### src/rtl/ddr_bw_pkg.sv
// Shared definitions for the DDR bandwidth-test sequencer.
//   - seq_state_t : top-level sequencer states
//   - MODE_*      : CTRL_MODE encodings (3 is reserved and runs as MODE_WR_RD)
//   - seq_cfg_t   : run configuration captured on an accepted start
//   - DIR_*       : direction index into the per-direction handshake array
package ddr_bw_pkg;

   localparam int TMO_CYCLES_DEF = 1024;

   localparam logic [1:0] MODE_WR    = 2'd0;
   localparam logic [1:0] MODE_RD    = 2'd1;
   localparam logic [1:0] MODE_WR_RD = 2'd2;

   localparam int DIR_W   = 0;
   localparam int DIR_R   = 1;
   localparam int NUM_DIR = 2;

   typedef enum logic [2:0] {
      ST_IDLE,
      ST_W_REQ,
      ST_W_RUN,
      ST_R_REQ,
      ST_R_RUN,
      ST_NEXT,
      ST_FIN
   } seq_state_t;

   typedef struct packed {
      logic [1:0]  mode;
      logic [31:0] addr;
      logic [31:0] nburst;
   } seq_cfg_t;

endpackage

### src/rtl/bw_engine_handshake.sv
// Per-direction START/IDLE handshake for one DDR traffic engine.
// Ports:
//   clk, rstn : clock, async active-low reset
//   req       : sequencer is in this direction's REQ state
//   run       : sequencer is in this direction's RUN state
//   clr       : clear the cycle accumulator (accepted sequence start)
//   idle      : engine idle input
//   start     : registered engine start output
//   acc       : engine accepted the start this cycle (start high, idle low)
//   fin       : engine back to idle while running
//   tmo       : request has waited too long; sequencer must abort
//   cycles    : saturating busy-cycle accumulator
module bw_engine_handshake
   import ddr_bw_pkg::*;
#(
   parameter int CNT_WIDTH  = 32,
   parameter int TMO_CYCLES = TMO_CYCLES_DEF
) (
   input  logic                 clk,
   input  logic                 rstn,
   input  logic                 req,
   input  logic                 run,
   input  logic                 clr,
   input  logic                 idle,
   output logic                 start,
   output logic                 acc,
   output logic                 fin,
   output logic                 tmo,
   output logic [CNT_WIDTH-1:0] cycles
);

   localparam int TW = $clog2(TMO_CYCLES);
   // The abort edge is placed so that DONE (one cycle after FIN entry)
   // lands exactly TMO_CYCLES cycles after the REQ state was entered.
   localparam logic [TW-1:0] TMO_LAST = TW'(TMO_CYCLES - 2);

   logic [TW-1:0]        tmo_cnt;
   logic                 start_q;
   logic [CNT_WIDTH-1:0] cyc_q;

   assign acc    = req && start_q && !idle;
   assign tmo    = req && !acc && (tmo_cnt == TMO_LAST);
   assign fin    = run && idle;
   assign start  = start_q;
   assign cycles = cyc_q;

   always_ff @(posedge clk or negedge rstn) begin
      if (!rstn) begin
         start_q <= 1'b0;
         tmo_cnt <= '0;
         cyc_q   <= '0;
      end else begin
         // Raise START only once the engine reports idle; hold it until the
         // engine drops idle, or until the request is abandoned.
         if (!req || acc || tmo)
            start_q <= 1'b0;
         else if (idle)
            start_q <= 1'b1;

         tmo_cnt <= req ? tmo_cnt + 1'b1 : '0;

         if (clr)
            cyc_q <= '0;
         else if (((req && start_q) || run) && (cyc_q != '1))
            cyc_q <= cyc_q + 1'b1;
      end
   end

endmodule

### src/rtl/ddr_bw_seq.sv
// DDR bandwidth-test sequencer: runs NITER iterations of write, read or
// write-then-read engine runs over one buffer and accumulates busy cycles.
// Ports:
//   clk, rstn                 : AXI clock, async active-low reset
//   CTRL_START/MODE/ADDR/
//   CTRL_NBURST/NITER         : run request from the register file
//   W*/R* START/ADDR/NBURST   : engine controls (ADDR/NBURST hold latched cfg)
//   WIDLE_REG, RIDLE_REG      : engine idle inputs
//   BUSY, DONE, ERR           : status (DONE one-cycle pulse, ERR sticky)
//   ITER_CNT, WCYCLES, RCYCLES: completed iterations, busy-cycle counts
module ddr_bw_seq
   import ddr_bw_pkg::*;
#(
   parameter int CNT_WIDTH  = 32,
   parameter int ITER_WIDTH = 16,
   parameter int TMO_CYCLES = TMO_CYCLES_DEF
) (
   input  logic                  clk,
   input  logic                  rstn,
   input  logic                  CTRL_START,
   input  logic [1:0]            CTRL_MODE,
   input  logic [31:0]           CTRL_ADDR,
   input  logic [31:0]           CTRL_NBURST,
   input  logic [ITER_WIDTH-1:0] CTRL_NITER,
   output logic                  WSTART_REG,
   output logic [31:0]           WADDR_REG,
   output logic [31:0]           WNBURST_REG,
   input  logic                  WIDLE_REG,
   output logic                  RSTART_REG,
   output logic [31:0]           RADDR_REG,
   output logic [31:0]           RNBURST_REG,
   input  logic                  RIDLE_REG,
   output logic                  BUSY,
   output logic                  DONE,
   output logic                  ERR,
   output logic [ITER_WIDTH-1:0] ITER_CNT,
   output logic [CNT_WIDTH-1:0]  WCYCLES,
   output logic [CNT_WIDTH-1:0]  RCYCLES
);

   seq_state_t            state;
   seq_cfg_t              cfg;
   logic [ITER_WIDTH-1:0] niter_q, iter_q, iter_nxt;
   logic                  busy_q, done_q, err_q;
   logic                  accept, wr_en, rd_en;

   logic [NUM_DIR-1:0]                req, run, acc, fin, tmo, idle, start;
   logic [NUM_DIR-1:0][CNT_WIDTH-1:0] cycles;

   assign accept   = CTRL_START && !busy_q && (state == ST_IDLE);
   assign wr_en    = (cfg.mode != MODE_RD);
   assign rd_en    = (cfg.mode != MODE_WR);
   assign iter_nxt = iter_q + ITER_WIDTH'(1);

   assign req[DIR_W] = (state == ST_W_REQ);
   assign run[DIR_W] = (state == ST_W_RUN);
   assign req[DIR_R] = (state == ST_R_REQ);
   assign run[DIR_R] = (state == ST_R_RUN);
   assign idle       = {RIDLE_REG, WIDLE_REG};

   for (genvar d = 0; d < NUM_DIR; d++) begin : g_hs
      bw_engine_handshake #(
         .CNT_WIDTH  (CNT_WIDTH),
         .TMO_CYCLES (TMO_CYCLES)
      ) u_hs (
         .clk    (clk),
         .rstn   (rstn),
         .req    (req[d]),
         .run    (run[d]),
         .clr    (accept),
         .idle   (idle[d]),
         .start  (start[d]),
         .acc    (acc[d]),
         .fin    (fin[d]),
         .tmo    (tmo[d]),
         .cycles (cycles[d])
      );
   end

   always_ff @(posedge clk or negedge rstn) begin
      if (!rstn) begin
         state   <= ST_IDLE;
         cfg     <= '0;
         niter_q <= '0;
         iter_q  <= '0;
         busy_q  <= 1'b0;
         done_q  <= 1'b0;
         err_q   <= 1'b0;
      end else begin
         done_q <= 1'b0;
         unique case (state)
            ST_IDLE: begin
               // BUSY stays up through the DONE cycle, so a start arriving
               // alongside DONE is still ignored.
               if (accept) begin
                  cfg.mode   <= (CTRL_MODE == 2'd3) ? MODE_WR_RD : CTRL_MODE;
                  cfg.addr   <= CTRL_ADDR;
                  cfg.nburst <= CTRL_NBURST;
                  niter_q    <= CTRL_NITER;
                  iter_q     <= '0;
                  err_q      <= 1'b0;
                  busy_q     <= 1'b1;
                  if ((CTRL_NBURST == '0) || (CTRL_NITER == '0))
                     state <= ST_FIN;
                  else
                     state <= (CTRL_MODE == MODE_RD) ? ST_R_REQ : ST_W_REQ;
               end else begin
                  busy_q <= 1'b0;
               end
            end
            ST_W_REQ: begin
               if (acc[DIR_W]) begin
                  state <= ST_W_RUN;
               end else if (tmo[DIR_W]) begin
                  err_q <= 1'b1;
                  state <= ST_FIN;
               end
            end
            ST_W_RUN: if (fin[DIR_W]) state <= rd_en ? ST_R_REQ : ST_NEXT;
            ST_R_REQ: begin
               if (acc[DIR_R]) begin
                  state <= ST_R_RUN;
               end else if (tmo[DIR_R]) begin
                  err_q <= 1'b1;
                  state <= ST_FIN;
               end
            end
            ST_R_RUN: if (fin[DIR_R]) state <= ST_NEXT;
            ST_NEXT: begin
               iter_q <= iter_nxt;
               if (iter_nxt == niter_q)
                  state <= ST_FIN;
               else
                  state <= wr_en ? ST_W_REQ : ST_R_REQ;
            end
            ST_FIN: begin
               done_q <= 1'b1;
               state  <= ST_IDLE;
            end
            default: state <= ST_IDLE;
         endcase
      end
   end

   assign WSTART_REG  = start[DIR_W];
   assign RSTART_REG  = start[DIR_R];
   assign WADDR_REG   = cfg.addr;
   assign RADDR_REG   = cfg.addr;
   assign WNBURST_REG = cfg.nburst;
   assign RNBURST_REG = cfg.nburst;
   assign BUSY        = busy_q;
   assign DONE        = done_q;
   assign ERR         = err_q;
   assign ITER_CNT    = iter_q;
   assign WCYCLES     = cycles[DIR_W];
   assign RCYCLES     = cycles[DIR_R];

endmodule

### config.mk
export PLATFORM = asap7
export DESIGN_NAME = ddr_bw_seq
export DESIGN_NICKNAME = d
export VERILOG_FILES = /design/src/rtl/ddr_bw_pkg.sv /design/src/rtl/bw_engine_handshake.sv /design/src/rtl/ddr_bw_seq.sv
export SDC_FILE = /design/constraint.sdc
export NUM_CORES = 1
export LEC_CHECK = 0
export ABC_AREA = 1
export ABC_CLOCK_PERIOD_IN_PS = 633
export BUFFER_PORTS_ARGS = -buffer_cell BUFx2_ASAP7_75t_R
export CORE_AREA = 1 1 18.5 18.7
export CORNER = BC
export CTS_CLUSTER_DIAMETER = 50
export DETAILED_ROUTE_END_ITERATION = 10
export DIE_AREA = 0 0 19.5 19.7
export PLACE_DENSITY_LB_ADDON = 0.12
export SKIP_CTS_REPAIR_TIMING = 1
export SLEW_MARGIN = 20
export SYNTH_ARGS = -nofsm -noshare
export SYNTH_HDL_FRONTEND = slang
export SYNTH_SLANG_ARGS = --single-unit
### constraint.sdc
# times in ps, capacitances in fF
create_clock -name clk -period 633 [get_ports clk]
set_clock_uncertainty 5 [all_clocks]
set_input_delay 94.95 -clock clk [delete_from_list [all_inputs] [get_ports clk]]
set_output_delay 94.95 -clock clk [all_outputs]
set_load 5 [all_outputs]
Yosys cells after proc, flatten, opt, wreduce, memory -nomap -nowiden
Cells that the tools add are included. W data, S select, Z words.

Bits in registers: 190.

Add/sub/neg operators: 5. Eq/ne operators: 23. Mux-type cells: 34. Reductions and logical operators: 42.

Operator list (count): $mux W32 (4); $add A32 B1 Y32 const B (2); $ne A32 B32 Y1 const B (2); $logic_not A32 Y1 (1); $pmux W16 S2 (1); $mux W3 (10); $add A10 B1 Y10 const B (2); $eq A10 B10 Y1 const B (2); $mux W10 (2); $pmux W3 S6 (1); $add A16 B1 Y16 const B (1); $eq A16 B16 Y1 (1); $logic_not A16 Y1 (1); $mux W16 (1); $logic_and A1 B1 Y1 (14); $ne A2 B2 Y1 const B (7); $reduce_bool A2 Y1 (6); $mux W1 (11); $eq A3 B3 Y1 const B (3); $logic_not A1 Y1 (7); $logic_or A1 B1 Y1 (7); $eq A3 B2 Y1 const B (2); $mux W2 (3); $ne A3 B3 Y1 const B (2); other kinds (10) (11).

Longest topological paths before layout
Word-level depth: 9. Mapped depth: 14.

Hierarchy
Synthesis repeated with hierarchy kept, for this count alone.

Cell total of the unflattened synthesis: 1500. Area total of the unflattened synthesis: 189.540 um2.

Modules (own cells, without submodules): ddr_bw_seq (times used 1, cells an instance 742, area an instance 92.408 um2); bw_engine_handshake (g_hs[0].u_hs) (times used 1, cells an instance 394, area an instance 49.557 um2); bw_engine_handshake (g_hs[1].u_hs) (times used 1, cells an instance 364, area an instance 47.575 um2).

Worst setup path before layout
No wires, ideal clock.

Path type: flip-flop to flip-flop. From: register iter_q[4] (netlist: ITER_CNT[4]). To: register state[0]. Library setup time: 15.0 ps. Arrival: 247.6 ps. Setup slack: 365.4 ps. Cell stages (with the launch flop): 13. Path buffers: 0. Clock period less this slack: 267.6 ps. Path through: DFFASRHQNx1 -> NOR2x1 -> NAND2x1 -> NOR2x2 -> NAND2x2 -> OAI21x1 -> NAND2x1 -> XNOR2x2 -> INVx1 -> NOR2x1 -> NAND3x1 -> OAI21x1 -> AOI21x1.

Cells in the longest elaborated chain, start to end: 4.

RTL lines: from (decl) (RTL line ddr_bw_seq.sv:43) `logic [ITER_WIDTH-1:0] niter_q, iter_q, iter_nxt;`; from (signal assigned) (RTL line ddr_bw_seq.sv:130) `iter_q <= iter_nxt;`; $add A16 B1 Y16 (RTL line ddr_bw_seq.sv:53) `assign iter_nxt = iter_q + ITER_WIDTH'(1);`; $eq A16 B16 Y1 (RTL line ddr_bw_seq.sv:131) `if (iter_nxt == niter_q)`; $mux W3 (RTL line ddr_bw_seq.sv:131); $pmux W3 S6 (RTL line ddr_bw_seq.sv:91) `unique case (state)`; to (signal assigned) (RTL line ddr_bw_seq.sv:106) `state <= (CTRL_MODE == MODE_RD) ? ST_R_REQ : ST_W_REQ;`; to (signal assigned) (RTL line ddr_bw_seq.sv:119) `ST_W_RUN: if (fin[DIR_W]) state <= rd_en ? ST_R_REQ : ST_NEXT;`; to (signal assigned) (RTL line ddr_bw_seq.sv:134) `state <= wr_en ? ST_W_REQ : ST_R_REQ;`; to (decl) (RTL line ddr_bw_seq.sv:41) `seq_state_t state;`.

Every way passes these cells. A chain may end at the register's enable or synchronous reset.

Final worst setup path
From: register g_hs[0].u_hs.cyc_q[1]. To: register g_hs[0].u_hs.cyc_q[13].

Cells in the longest elaborated chain, start to end: 3. Elaborated cells between the ends (all ways): 6. Those cells by class: add/sub: 1; eq/ne: 1; mux: 2; reduce/logical: 2.

RTL lines: from (decl) (RTL line bw_engine_handshake.sv:39) `logic [CNT_WIDTH-1:0] cyc_q;`; from (signal assigned) (RTL line bw_engine_handshake.sv:65) `cyc_q <= cyc_q + 1'b1;`; $add A32 B1 Y32 or $ne A32 B32 Y1 (tied branches) (RTL line bw_engine_handshake.sv:65, bw_engine_handshake.sv:64); $mux W32 or $logic_and A1 B1 Y1 (tied branches) (RTL line bw_engine_handshake.sv:64) `else if (((req && start_q) || run) && (cyc_q != '1))`; $mux W32 or $reduce_bool A2 Y1 (tied branches).

Several ways; a longest one is shown, not always the timed one. The select of a mux whose other input is x is not followed.

==> results.tsv <==
metric	value	unit
Final ANT Viol Nets	0	
CP peak stage delay	66	ps
critical path cell sequence	NOR2x1 -> AND3x2 -> AND3x2 -> NAND2x2 -> INVx2 -> NAND2x1 -> OAI21x1 -> INVx2 -> NAND2x1 -> AND2x2 -> AND2x2	
Synth Area per Inst	0.128	sq um
CTS root buf	BUFx4	
DR DRC count	0	
drt pass-1 iters	4	
largest net degree at the start of global routing	104	
GPL Wtd Cong	0.574	
Mapped Cells	1294	
initial core utilization	54.1	%
Die H	19.7	um
DRT Wirelength	3.53	mm
Final Util	63.2	%
r2r worst-path depth	11	
commonest non-fill, non-tap cells in the layout	BUFx2, INVx1, DFFASRHQNx1, TIEHIx1, AND3x1	
final layout net count	1718	
Static Leak	92.3	nW
chip width	19.5	um
clock transition at the registers of the reported paths	17	ps
WP data required	680	ps
pwr/cell area	11600	mW/mm^2
multi-input combinational cell area	69.8	sq um
Final Hold Viols	0	
critical-path maximum fanout	24	
register-to-register setup slack	256	ps
Reg2Reg Capture Point	g_hs[0].u_hs.cycles[13]$_DFFE_PN0P_	
final setup vio count	0	
TNS Setup	0	ps
global-route wire length before repair	5.56	mm
Ports	300	
share of layout cells above drive strength 1	27.5	%
Tot GR Track Use	11.1	%
Cell variety after synth	38	
Final HPWL DP	2.61	mm
Critical-path top delay cell	INVx2	
worst slew pin tran	228	ps
H-tree depth	4	
period utilisation layout	59.5	%
status	completed	
std cell rows	65	
type of the worst setup path	reg -> reg	
Seq. cell area	72.0	sq um
Final Non-Filler Cells	1774	
WL per Instance	1.99	um
Filler cells	1799	
crit start category	register	
PortBufs	299	
most common cell after layout, fill and taps aside	BUFx2	
Ys Warns	1	
Min-Delay Path Class	in -> async	
max cap viols	0	
pins over their slew limit	0	
diode count	0	
fmax	2660	MHz
core area	306	sq um
RR Startpoint	g_hs[0].u_hs.cycles[1]$_DFFE_PN0P_	
dpl cells	1741	
VDD IR max	3.77	mV
Die Footprint	384	sq um
post-synthesis sequential area ratio	43.5	%
starting DRC count in detailed routing	325	
number of global-route vias before repair	11100	
drt via density	6.77	
Num CTS Buffers	17	
clk sink count	190	
post-layout minimum cycle time	377	ps
Vias	12000	
CTS tree	done	
Synth Register Bits	190	
Post-Syn Area	165	sq um
CTS Buffer Depth	2	
RSZ-0062 raised after global routing	no	
total congestion overflow	0	
data arrival time of the worst path	424	ps
critical path endpoint category	register	
Area Overhead vs Synth	16.8	%
Slew HR	28.8	%
latest clock arrival within the worst-skew pair	65	ps
[metal layers]
metal  vias to the layer above  GRT usage [%]  wire [um]
M1                        4518              -          -
M2                        6489           26.8       1360
M3                         831           21.1       1620
M4                         169           3.27        378
M5                           0           3.31        169
M6                           0              0          0
M7                           -              0          0
[layout make-up]
type | instances | area share [%]
Clock inverter | 11 | 1.00
Timing Repair Buffer | 305 | 11.7
Inverter | 230 | 5.47
Tie cell | 190 | 4.30
Sequential cell | 190 | 37.3
Clock buffer | 21 | 2.19
Multi-Input combinational cell | 697 | 36.1
Tap cell | 130 | 1.96
[metrics by stage]
step	hold slack [ps]	power, mW	worst slack, ps	area, sq um
2_1_floorplan	33.0	1.73	365	174
3_3_place_gp	34.2	1.85	270	187
3_5_place_dp	35.0	1.86	265	187
4_1_cts	35.2	2.25	263	193
5_1_grt	30.6	2.31	248	193
6_report	33.1	2.24	256	193
[state kept, by name, indices dropped and copies added, names as in the netlist]
signal             count
state                  3
niter_q               16
g_hs.u_hs.start        2
g_hs.u_hs.cycles      64
BUSY                   1
ITER_CNT              16
ERR                    1
cfg                    2
RNBURST_REG           32
RADDR_REG             32
DONE                   1
g_hs.u_hs.tmo_cnt     20
[worst max-delay path: cells and delay by family, from the launching register on]
kind	cells	cell delay (ps)
compound gates	1	61
buf+inv	2	74
flops	1	52
simple gates	8	160
[Yosys cell counts]
master	instances	area [sq um]
INVx1	223	9.75
OA21x2	30	3.06
NOR2x2	6	0.875
OAI21x1	27	3.15
BUFx2	168	12.2
NAND3x2	2	0.583
AO32x1	11	1.28
NOR2x1	101	8.84
BUFx3	4	0.350
NAND3x1	16	2.57
AOI21x1	33	3.85
AND2x2	40	3.50
DFFASRHQNx1	190	72.0
NAND2x2	4	0.583
NAND2x1	63	5.51
OR4x1	26	2.65
AND5x1	5	0.583
OA211x2	2	0.233
OR2x2	2	0.175
OR3x1	2	0.175
OR5x1	4	0.467
CKINVDCx16	1	0.437
XOR2x2	11	1.76
BUFx6f	3	0.437
AND4x1	10	1.02
AO21x1	120	10.5
AND3x2	3	0.306
XNOR2x2	4	0.642
AO22x1	5	0.656
XOR2x1	3	0.525
TIEHIx1	1	0.0437
AOI211x1	8	1.40
BUFx5	1	0.117
NOR3x1	11	1.76
INVx2	6	0.350
OAI22x1	1	0.146
AND3x1	146	12.8
AND2x4	1	0.146
[worst max path at each step]
| stage | startpoint | slack, ps | end |
|---|---|---|---|
| final | g_hs[0].u_hs.cycles[1]$_DFFE_PN0P_ | 256 | g_hs[0].u_hs.cycles[13]$_DFFE_PN0P_ |
| after global routing | g_hs[0].u_hs.cycles[1]$_DFFE_PN0P_ | 248 | g_hs[0].u_hs.cycles[13]$_DFFE_PN0P_ |
| after CTS | g_hs[0].u_hs.cycles[1]$_DFFE_PN0P_ | 263 | g_hs[0].u_hs.cycles[13]$_DFFE_PN0P_ |
| after detailed placement | g_hs[0].u_hs.cycles[1]$_DFFE_PN0P_ | 265 | g_hs[0].u_hs.cycles[13]$_DFFE_PN0P_ |
| after global placement | g_hs[0].u_hs.cycles[1]$_DFFE_PN0P_ | 270 | g_hs[0].u_hs.cycles[13]$_DFFE_PN0P_ |
| after floorplan | ITER_CNT[4]$_DFFE_PN0P_ | 365 | state[0]$_DFFE_PN0P_ |
[where the power goes]
group | switching, mW | leakage, nW | internal, mW | total, mW
Combinational | 0.760 | 67.0 | 0.422 | 1.18
Sequential | 0.103 | 20.4 | 0.568 | 0.671
Clock | 0.182 | 4.91 | 0.201 | 0.383
[cell families after synthesis]
| family | after synthesis | synth area share (%) |
|---|---|---|
| flops | 190 | 43.5 |
| simple gates | 442 | 25.7 |
| buf+inv | 406 | 14.3 |
| other cells | 1 | 0.0264 |
| compound gates | 237 | 14.7 |
| xor+xnor | 18 | 1.77 |
Note: power is estimated with default switching activity, not from simulation.
